===== config.mk =====
export PLATFORM = asap7
export DESIGN_NAME = pifo_pop_ctrl
export DESIGN_NICKNAME = d
export VERILOG_FILES = /design/src/rtl/pifo_pop_ctrl.sv
export SDC_FILE = /design/constraint.sdc
export NUM_CORES = 1
export LEC_CHECK = 0
export BUFFER_PORTS_ARGS = -buffer_cell BUFx3_ASAP7_75t_R
export CORE_ASPECT_RATIO = 0.6
export CORE_UTILIZATION = 52
export CORNER = WC
export DETAILED_ROUTE_END_ITERATION = 8
export PLACE_DENSITY = 0.8
export SLEW_MARGIN = 0
export SYNTH_ARGS = -nofsm -noshare
export SYNTH_HDL_FRONTEND = slang
export SYNTH_SLANG_ARGS = --single-unit

===== constraint.sdc =====
# times in ps, capacitances in fF
create_clock -name clk -period 1225 [get_ports clk]
set_input_delay 0 -clock clk [delete_from_list [all_inputs] [get_ports clk]]
set_output_delay 0 -clock clk [all_outputs]
set_load 0.5 [all_outputs]

===== src/rtl/pifo_pop_ctrl.sv =====
// Dequeue-side controller for a priority PIFO: issues credit-limited pops, captures the
// one-cycle-delayed priority_out into a small circular buffer and streams it out valid/ready.
module pifo_pop_ctrl #(
    parameter int DATA_W    = 4,
    parameter int BUF_DEPTH = 4,
    parameter int CNT_W     = 16
) (
    input  logic              clk,
    input  logic              reset,
    input  logic              enable,
    input  logic              pifo_empty,
    input  logic              pifo_push,
    input  logic [DATA_W-1:0] pifo_data,
    output logic              pifo_pop,
    output logic              m_valid,
    output logic [DATA_W-1:0] m_data,
    input  logic              m_ready,
    output logic              busy,
    output logic [CNT_W-1:0]  pop_cnt
);

    localparam int PTR_W = $clog2(BUF_DEPTH);

    typedef enum logic [1:0] {
        ST_STOPPED,
        ST_RUNNING,
        ST_DRAINING
    } state_t;

    state_t              r_state;
    state_t              w_state_nxt;
    logic                r_busy;
    logic                r_inflight;
    logic [PTR_W:0]      r_occ;
    logic [PTR_W-1:0]    r_rd_ptr;
    logic [PTR_W-1:0]    r_wr_ptr;
    logic [DATA_W-1:0]   r_mem [BUF_DEPTH];
    logic [CNT_W-1:0]    r_pop_cnt;

    logic [PTR_W+1:0]    w_outstanding;
    logic                w_credit;
    logic                w_rd;
    logic                w_wr;

    // Entries already landed plus the one still on the PIFO output; a same-cycle read is not credited.
    assign w_outstanding = (PTR_W+2)'(r_occ) + (PTR_W+2)'(r_inflight);
    assign w_credit      = w_outstanding < (PTR_W+2)'(BUF_DEPTH);

    assign pifo_pop = (r_state == ST_RUNNING) & enable & ~pifo_empty & ~pifo_push & w_credit;
    assign m_valid  = (r_occ != '0);
    assign m_data   = m_valid ? r_mem[r_rd_ptr] : '0;
    assign w_rd     = m_valid & m_ready;
    assign w_wr     = r_inflight;
    assign busy     = r_busy;
    assign pop_cnt  = r_pop_cnt;

    // NOTE: every signal driven here gets a default before the case so no latch is inferred.
    always_comb begin
        w_state_nxt = r_state;
        unique case (r_state)
            ST_STOPPED:  if (enable) w_state_nxt = ST_RUNNING;
            ST_RUNNING:  if (!enable) w_state_nxt = ST_DRAINING;
            ST_DRAINING: begin
                if (enable)
                    w_state_nxt = ST_RUNNING;
                else if (!r_inflight && (r_occ == '0))
                    w_state_nxt = ST_STOPPED;
            end
            default:     w_state_nxt = ST_STOPPED;
        endcase
    end

    // NOTE: sequential state uses non-blocking assignments so all registers update from pre-edge values.
    always_ff @(posedge clk) begin
        if (reset) begin
            r_state    <= ST_STOPPED;
            r_busy     <= 1'b0;
            r_inflight <= 1'b0;
            r_occ      <= '0;
            r_rd_ptr   <= '0;
            r_wr_ptr   <= '0;
            r_pop_cnt  <= '0;
        end else begin
            r_state    <= w_state_nxt;
            r_busy     <= (w_state_nxt != ST_STOPPED);
            r_inflight <= pifo_pop;
            if (pifo_pop)
                r_pop_cnt <= r_pop_cnt + CNT_W'(1);
            if (w_wr)
                r_wr_ptr <= r_wr_ptr + PTR_W'(1);
            if (w_rd)
                r_rd_ptr <= r_rd_ptr + PTR_W'(1);
            unique case ({w_wr, w_rd})
                2'b10:   r_occ <= r_occ + (PTR_W+1)'(1);
                2'b01:   r_occ <= r_occ - (PTR_W+1)'(1);
                default: r_occ <= r_occ;
            endcase
        end
    end

    // NOTE: the storage array has no reset; m_data is masked to zero whenever the buffer is empty.
    always_ff @(posedge clk) begin
        if (!reset && w_wr)
            r_mem[r_wr_ptr] <= pifo_data;
    end

endmodule


==> results of run 1 <==
==> tightest hold or removal path: stages <==
cell	delay (ps)
BUFx2	19
BUFx3	27
BUFx2	35
OR4x1	27
NAND2x1	11
==> stage by stage <==
stage / hold WS [ps] / setup WS [ps] / area, um^2 / utilization (%)
floorplan: 8.896 / 791.2 / 31.26 / -
finish: 4.951 / 750.3 / 36.76 / 65.24
global route: 2.445 / 743.4 / 36.76 / 65.24
CTS: 0.7078 / 755.6 / 36.68 / 65.11
global placement: 35.33 / 783.2 / 33.94 / 60.25
detailed placement: 35.88 / 770.4 / 33.94 / 60.25
==> cell usage in the layout, fill, tap and decap left out, types with 5 or more instances in the layout <==
cell,synthesis,final
OR5x1,7,7
OA21x2,18,18
INVx1,34,34
AO21x1,5,5
OA211x2,12,12
BUFx3,2,32
BUFx2,17,31
NOR2x1,8,8
OAI21x1,8,8
OR3x1,9,9
AND3x1,12,12
DFFHQNx1,45,45
NAND2x1,34,34
OR4x1,12,12
AND2x2,9,9
==> what timing repair did <==
| action | 4_1_cts | 5_1_grt |
|---|---|---|
| hold endpoints to repair | 25 | 1 |
| hold buffers | 24 | 1 |
| gates resized for setup | 0 | 0 |
==> final cells by class <==
class                           count  area share [%]
Clock inverter                      1          0.1983
Tap cell                           42           3.332
Clock buffer                        7           2.499
Sequential cell                    45           35.70
Multi-Input combinational cell    150           41.45
Timing Repair Buffer               58           12.77
Inverter                           34           4.046
==> worst min path at each step <==
| stage | start | depth (start not counted) | end |
|---|---|---|---|
| 6_report | reset | 5 | pop_cnt[15] |
| 5_1_grt | reset | 5 | pop_cnt[15] |
| 4_1_cts | m_ready | 5 | r_occ[2] |
| 3_5_place_dp | reset | 2 | r_inflight |
| 3_3_place_gp | reset | 2 | r_inflight |
| 2_1_floorplan | enable | 2 | r_state[1] |
==> flip-flops by register name (all words and copies together), names as in the netlist, named ones only <==
| signal | cells |
|---|---|
| r_wr_ptr | 2 |
| r_state | 2 |
| r_mem | 16 |
| pop_cnt | 16 |
| r_inflight | 1 |
| busy | 1 |
| r_occ | 3 |
| r_rd_ptr | 2 |
==> kinds of logic after synthesis <==
kind of cell | after synthesis | synth area share, %
AOI/OAI and AO/OA | 44 | 15.11
and+or+nand+nor | 97 | 28.92
xor gates and xnor gates | 9 | 4.711
buffers and inverters | 53 | 9.282
DFF | 45 | 41.98
==> metal layers <==
layer,part of all wire (%),routed length [um],vias to the layer above,GRT usage (%)
M1,-,-,908,-
M7,0,0,-,0
M4,9.9,55,29,2.271
M2,43,241,1165,18.53
M3,42,236,145,12.55
M5,4.5,25,0,3.183
M6,0,0,0,0
==> power breakdown <==
part	switching, W	internal (W)	leakage (nW)
Combinational	0.00000499	0.00000868	358
Clock	0.0000111	0.0000111	17.6
Sequential	0.00000203	0.0000365	127
Total	0.0000181	0.0000563	502
==> impl_metrics.tcl, run 1 <==
set metrics [dict create \
    run_status "complete, no violations" \
    reg2reg_depth 5 \
    finalCritPeriodShare_pct 38.75 \
    async_reset_ff_share_pct 0 \
    syn_inst 248 \
    synth_common_cells "45 x DFFHQNx1, 34 x INVx1, 34 x NAND2x1, 18 x OA21x2, 17 x BUFx2" \
    crit_type "reg2reg" \
    io_pins 33 \
    dr.pass1.iters 2 \
    clock-skew-final_ps 8.915 \
    path_buf_inv 0 \
    timing.fmax_mhz 2107 \
    hold_viol 0 \
    hp-class "in2reg" \
    areaGrowthSynthToFinish_pct 17.58 \
    timing.max_slew.rel_slack_pct 35.59 \
    die_y_um 8.005 \
    crit_arrival_ps 535 \
    drv_cap 0 \
    multi_input_area_um2 15.24 \
    rsz0062_at_grt "false" \
    pwr_density_cell_nw_per_um2 2040 \
    cp-start-kind "flop" \
    rr_startpoint "r_occ[2]" \
    total_power_w 0.00007497 \
    syn_nets 258 \
    drive_gt1_share_pct 38.98 \
    routedWlPerCell_um 1.656 \
    gr-total-overflow 0 \
    cts_sinks 45 \
    row_count 21 \
    cts_buffers 5 \
    final-max-slew-violation-count 0 \
    synth-seq-area-share_pct 41.98 \
    grt_pass1_wl_um 943 \
    cts_root_buffer "BUFx2" \
    path_common_cell "OR5x1" \
    ir_drop_uv 1507 \
    cp_slowest_stage_delay_ps 126 \
    hpwl_um 392 \
    crit_cells 5 \
    crit_required_ps 1286 \
    finalNonFillerCells 337 \
    grt_pass1_vias 2035 \
    setup_violations 0 \
    ys_warn_count 1 \
    cts_max_level 2 \
    io_buffers 32 \
    yosysUniqueCellTypes 24 \
    routed_via_density 6.668 \
    wirelength_um 558 \
    endpoint_kind "flop" \
    setup-tns-final_ps 0 \
    clk_pin_slew_ps 66 \
    crit_fanout 9 \
    fin_nets 304 \
    n_antenna_cell 0 \
    crit_path_cell_trace "NAND2x1, OR5x1, OR4x1, OR5x1, AOI21x1" \
    dp.cells 304 \
    synth-seq-cells 45 \
    synth_ff_type "DFFHQNx1" \
    cts_tree "done" \
    area.sequential_um2 13.12 \
    synth_area_per_cell_um2 0.1260 \
    cp-startpoint "r_occ[2]" \
    netlist.area_leader.share_pct 41.98 \
    yosys.area.top_type "DFFHQNx1" \
    drt_iter0_markers 74 \
    fin_crit_ps 474.7 \
    synth.cell_area_um2 31.26 \
    nFillCells 305 \
    cts_setup_buffers 0 \
    grt_max_degree 27 \
    dieArea_um2 96.13 \
    initial_core_util_pct 55.49 \
    gp_congestion 0.5395 \
    clk_latency_ps 84 \
    synth_most_common_cell "DFFHQNx1" \
    clock_path_buffers 2 \
    p_leak_nw 502.0 \
    grtUsageTotal_pct 7.399 \
    post-route-drc-count 0 \
    slowest_stage "DFFHQNx1" \
    fp.dieW_um 12.01 \
    antenna_left 0 \
    r2r_end "pop_cnt[6]" \
    core_area_um2 56.34 \
    endpoint "pop_cnt[6]" \
    synth_area_leaders "DFFHQNx1 42%, NAND2x1 9.5%, OA21x2 5.9%" \
    cp_top_family "simple AND/OR/NAND/NOR gates" \
    worst_pin_slew_ps 206.1 \
    r2r_slack_ps 750 \
    vias 2247 \
]
(Power assumes the default switching activity.)
==> run 2: changes to the inputs <==
--- a/config.mk
+++ b/config.mk
@@ -10,7 +10,7 @@
 export CORE_UTILIZATION = 52
 export CORNER = WC
 export DETAILED_ROUTE_END_ITERATION = 8
-export PLACE_DENSITY = 0.8
+export PLACE_DENSITY = 0.82
 export SLEW_MARGIN = 0
 export SYNTH_ARGS = -nofsm -noshare
 export SYNTH_HDL_FRONTEND = slang
==> constraint.sdc (replaced) <==
# times in ps, capacitances in fF
create_clock -name clk -period 420 [get_ports clk]
set_input_delay 0 -clock clk [delete_from_list [all_inputs] [get_ports clk]]
set_output_delay 0 -clock clk [all_outputs]
set_load 0.5 [all_outputs]
==> run 2 against run 1 <==
  * The flow now finishes with violations (negative setup slack)
  * Core utilization increased by 1.0 points
  * Maximum frequency increased by 9.7%
  * Sequential share of layout area decreased by 0.47 points
  * Critical path type unchanged
  * Critical endpoint is now pop_cnt[13]
  * First-iteration DRC count decreased by 26%
  * Largest cell class unchanged
  * Critical path depth unchanged
==> impl_metrics.tcl, run 2 (same netlist as run 1, synthesis figures left out) <==
set metrics [dict create \
    nFillCells 282 \
    finalCritPeriodShare_pct 103.0 \
    pwr_density_cell_nw_per_um2 5464 \
    antenna_left 0 \
    timing.fmax_mhz 2311 \
    crit_arrival_ps 492 \
    r2r_end "pop_cnt[13]" \
    wl_m3_um 229 \
    initial_core_util_pct 55.49 \
    cts_buffers 5 \
    vias 2270 \
    power_switching_w 0.00005183 \
    die_y_um 8.005 \
    cts_tree "done" \
    r2r_slack_ps -13 \
    cp-start-kind "flop" \
    areaGrowthSynthToFinish_pct 19.40 \
    cts_sinks 45 \
    dieArea_um2 96.13 \
    ir_drop_uv 2866 \
    highest_layer "M5" \
    routedWlPerCell_um 1.609 \
    final_common_cell "DFFHQNx1" \
    p_leak_nw 515.3 \
    drive_gt1_share_pct 42.16 \
    fin_nets 315 \
    fp.dieW_um 12.01 \
    clock_path_buffers 2 \
    row_count 21 \
    rr_startpoint "pop_cnt[6]" \
    grt_pass1_vias 1886 \
    drv_cap 0 \
    crit_required_ps 479 \
    final-max-slew-violation-count 0 \
    grtUsageTotal_pct 6.896 \
    core_area_um2 56.34 \
    p_comb_share_pct 20.1 \
    crit_type "reg2reg" \
    io_buffers 32 \
    dpl_worst_slack_ps 5.425 \
    final_cell_mix "43 x DFFHQNx1, 42 x BUFx2, 34 x INVx1, 34 x NAND2x1, 32 x BUFx3" \
    post-route-util_pct 66.25 \
    clk_latency_ps 81 \
    clock-skew-final_ps 8.006 \
    cts_root_buffer "BUFx2" \
    crit_fanout 5 \
    switching_share_pct 25.42 \
    reg2reg_depth 5 \
    n_antenna_cell 0 \
    wirelength_um 560 \
    hold_viol 0 \
    violations "negative setup slack" \
    routed_via_density 6.523 \
    setup_violations 3 \
    fin_crit_ps 432.7 \
    cp-startpoint "pop_cnt[6]" \
    m2_length_um 244 \
    io_pins 33 \
    run_status "finished with violations" \
    gr-total-overflow 0 \
    clk_pin_slew_ps 62 \
    timing.max_slew.rel_slack_pct 57.16 \
    post-route-drc-count 0 \
    route.m4.wl_um 63 \
    drt_iter0_markers 55 \
    power.internal_w 0.0001516 \
    dr.pass1.iters 2 \
    grt_max_degree 27 \
    hpwl_um 405.9 \
    rsz0062_at_grt "true" \
    endpoint_kind "flop" \
    endpoint "pop_cnt[13]" \
    total_power_w 0.0002039 \
    cts_max_level 2 \
    p_seq_share_pct 55.1 \
    hp-class "in2reg" \
    setup_ws_ps -12.68 \
    gp_congestion 0.5153 \
    grt_pass1_wl_um 878 \
    worst_pin_slew_ps 137.1 \
    clkPwrFrac_pct 24.7 \
]
-- run 2: area by class of cell --
type	count	area, um^2	area share [%]
sequential	45	13.15	35.23
clock buffer	6	0.5686	1.523
inverter	34	1.487	3.984
multi-input combinational	150	15.25	40.86
timing repair buffer	69	5.497	14.73
tap	42	1.225	3.281
clock inverter	2	0.1458	0.3906
-- run 2: layer usage --
metal / global-route usage, % / up-vias
M7: 0 / -
M6: 0 / 0
M5: 2.495 / 0
M4: 2.109 / 25
M3: 10.60 / 142
M2: 18.91 / 1175
M1: - / 928
-- run 2: worst min-delay path by stage --
stage / cells past startpoint / startpoint / end / slack [ps]
floorplan: 2 / enable / r_state[1] / 9
global placement: 2 / reset / r_inflight / 34
detailed placement: 2 / reset / r_inflight / 34
CTS: 4 / pifo_data[1] / r_mem[2][1] / 2
global route: 5 / reset / pop_cnt[15] / 0.9
finish: 4 / pifo_data[1] / r_mem[3][1] / 4
-- run 2: power by group through the flow --
stage | Clock, W | Combinational [W] | Sequential [W]
2_1_floorplan | 0 | 0.0000307 | 0.000114
3_3_place_gp | 0 | 0.0000384 | 0.000116
3_5_place_dp | 0 | 0.0000387 | 0.000116
4_1_cts | 0.0000512 | 0.0000411 | 0.000112
5_1_grt | 0.0000533 | 0.0000431 | 0.000113
6_report | 0.0000505 | 0.0000410 | 0.000112
-- run 2: what timing repair did --
action,CTS,global route
hold buffers,22,0
resized for setup,0,3
pin swaps,5,3
endpoints found under the hold margin,25,0
setup buffers,1,2
setup endpoints to repair,2,9
-- run 2: worst max-delay path: stages (launching register included) --
cell      delay (ps)
DFFHQNx1          95
OR4x1             72
OR4x1             80
OR5x1             96
OAI21x1           25
OA211x2           42
-- run 2: metrics by stage --
stage / hold WS [ps] / instances / cell area (um^2) / setup TNS [ps]
finish: 4.268 / 348 / 37.32 / -19.37
global route: 0.8852 / 348 / 37.32 / -31.62
CTS: 2.254 / 346 / 37.14 / -4.055
detailed placement: 34.24 / 315 / 34.74 / 0
global placement: 33.73 / 315 / 34.74 / 0
floorplan: 8.896 / 248 / 31.26 / -13.37
==> run 3: changes to the inputs <==
--- a/config.mk
+++ b/config.mk
@@ -6,11 +6,11 @@
 export NUM_CORES = 1
 export LEC_CHECK = 0
 export BUFFER_PORTS_ARGS = -buffer_cell BUFx3_ASAP7_75t_R
-export CORE_ASPECT_RATIO = 0.6
+export CORE_ASPECT_RATIO = 0.7
 export CORE_UTILIZATION = 52
 export CORNER = WC
 export DETAILED_ROUTE_END_ITERATION = 8
-export PLACE_DENSITY = 0.82
+export PLACE_DENSITY = 0.8
 export SLEW_MARGIN = 0
 export SYNTH_ARGS = -nofsm -noshare
 export SYNTH_HDL_FRONTEND = slang
==> constraint.sdc (replaced) <==
# times in ps, capacitances in fF
create_clock -name clk -period 460 [get_ports clk]
set_input_delay 0 -clock clk [delete_from_list [all_inputs] [get_ports clk]]
set_output_delay 0 -clock clk [all_outputs]
set_load 0.5 [all_outputs]
==> run 3 against run 2 <==
  * The flow now finishes without violations
  * Design area decreased by 1.1%
  * Setup slack improved by 32 ps
  * Count of clock-buffer cells in the layout increased by 2
  * Register-to-register slack improved by 32 ps
==> impl_metrics.tcl, run 3 (same netlist as run 1, synthesis figures left out) <==
set metrics [dict create \
    finalCritPeriodShare_pct 95.76 \
    dpl_cell_area_um2 34.64 \
    post-route-drc-count 0 \
    endpoint_kind "flop" \
    cp_top_family "simple AND/OR/NAND/NOR gates" \
    grtUsageTotal_pct 7.097 \
    crit_required_ps 519 \
    slowest_stage "OR5x1" \
    clock-skew-final_ps 7.872 \
    clk_latency_ps 82 \
    timing.max_slew.rel_slack_pct 35.32 \
    r2r_slack_ps 20 \
    grt_max_degree 27 \
    initial_core_util_pct 54.51 \
    dr.pass1.iters 3 \
    rsz0062_at_grt "false" \
    gp_congestion 0.5466 \
    crit_fanout 9 \
    fin_nets 310 \
    core_area_um2 57.34 \
    gr-total-overflow 0 \
    hold_path_depth 4 \
    io_buffers 32 \
    grt_pass1_vias 1970 \
    worst_pin_slew_ps 207.0 \
    wirelength_um 522 \
    rr_startpoint "r_state[1]" \
    multi_input_area_um2 15.24 \
    antenna_left 0 \
    p_leak_nw 502.6 \
    hpwl_um 369.3 \
    fp.dieW_um 11.27 \
    r2r_end "pop_cnt[6]" \
    cts_buffers 5 \
    setup_violations 0 \
    clk_pin_slew_ps 58 \
    run_status "complete, no violations" \
    hold_end "r_mem[3][3]" \
    cts_root_buffer "BUFx2" \
    path_buf_inv 1 \
    timing.fmax_mhz 2270 \
    pwr_density_cell_nw_per_um2 4885 \
    setup-tns-final_ps 0 \
    areaGrowthSynthToFinish_pct 18.05 \
    cts_tree "done" \
    drv_cap 0 \
    area.sequential_um2 13.12 \
    cts_max_level 2 \
    final_area_um2 36.90 \
    reg2reg_depth 5 \
    io_pins 33 \
    final-max-slew-violation-count 0 \
    crit_arrival_ps 500 \
    ir_drop_uv 2601 \
    crit_path_cell_trace "INVx1, OR5x1, OR4x1, OR5x1, AOI21x1" \
    final_common_cell "DFFHQNx1" \
    die_y_um 8.487 \
    cp-start-kind "flop" \
    path_common_cell "OR5x1" \
    cts_sinks 45 \
    drt_iter0_markers 65 \
    drive_gt1_share_pct 40.20 \
    grt_pass1_wl_um 856 \
    routedWlPerCell_um 1.504 \
    hold_viol 0 \
    dieArea_um2 95.62 \
    cp_slowest_stage_delay_ps 104 \
    n_antenna_cell 0 \
    row_count 23 \
    fin_crit_ps 440.5 \
    final_cell_mix "45 x DFFHQNx1, 40 x BUFx2, 34 x INVx1, 34 x NAND2x1, 32 x BUFx3" \
    nFillCells 313 \
    min_from "pifo_data[3]" \
    vias 2236 \
    routed_via_density 6.444 \
    clock_path_buffers 2 \
    hp-class "in2reg" \
    crit_type "reg2reg" \
]
-- run 3: cell count changes in the layout (fill, tap and decap cells not counted) --
cell,delta
OR5x1,+1
BUFx10,-1
OR5x2,-1
DFFHQNx1,+2
INVx3,-2
DFFHQNx2,-2
BUFx2,-2
-- run 3: power by group --
group / total (W) / leakage, nW / internal [W] / switching (W)
Combinational: 0.0000377 / 368 / 0.0000238 / 0.0000135
Sequential: 0.000102 / 127 / 0.0000971 / 0.00000493
Clock: 0.0000403 / 7.54 / 0.0000136 / 0.0000267
-- run 3: layer usage --
layer  global-route usage [%]  wire length [um]  vias up
M7                          0                 0        -
M6                          0                 0        0
M5                      3.659                32        0
M4                      1.967                45       32
M3                      11.41               214      144
M2                      18.07               229     1141
M1                          -                 -      919
-- run 3: what timing repair did --
item | 4_1_cts | 5_1_grt
gates resized for setup | 0 | 0
endpoints found under the hold margin | 25 | 9
setup buffers | 0 | 0
hold buffers | 20 | 3
-- run 3: final cells by class --
class / instances / area share (%)
Sequential cell: 45 / 35.56
Inverter: 34 / 4.030
Timing Repair Buffer: 64 / 13.91
Clock buffer: 8 / 1.580
Multi-Input combinational cell: 150 / 41.29
Tap cell: 46 / 3.635
-- run 3: worst max path at each step --
| stage | depth (start not counted) | end | start |
|---|---|---|---|
| detailed placement | 5 | pop_cnt[6] | r_state[1] |
| finish | 5 | pop_cnt[6] | r_state[1] |
| CTS | 5 | pop_cnt[6] | r_state[1] |
| global placement | 5 | pop_cnt[6] | r_state[1] |
| global route | 5 | pop_cnt[6] | r_state[1] |
| floorplan | 6 | pop_cnt[13] | pop_cnt[4] |
-- run 3: tightest hold or removal path: cells and delay by family --
kind	cells	cell delay (ps)
buffers and inverters	3	78
AOI/OAI and AO/OA	1	36
-- run 3: metrics by stage --
step	power, W	instances	util [%]	hold slack [ps]	worst slack (ps)
floorplan	0.0001319	248	-	8.896	26.22
global placement	0.0001415	316	60.41	36.01	42.90
detailed placement	0.0001417	316	60.41	36.21	35.31
CTS	0.0001807	344	63.97	0.3435	25.09
global route	0.0001860	347	64.35	0.1023	11.44
finish	0.0001803	347	64.35	3.900	19.51
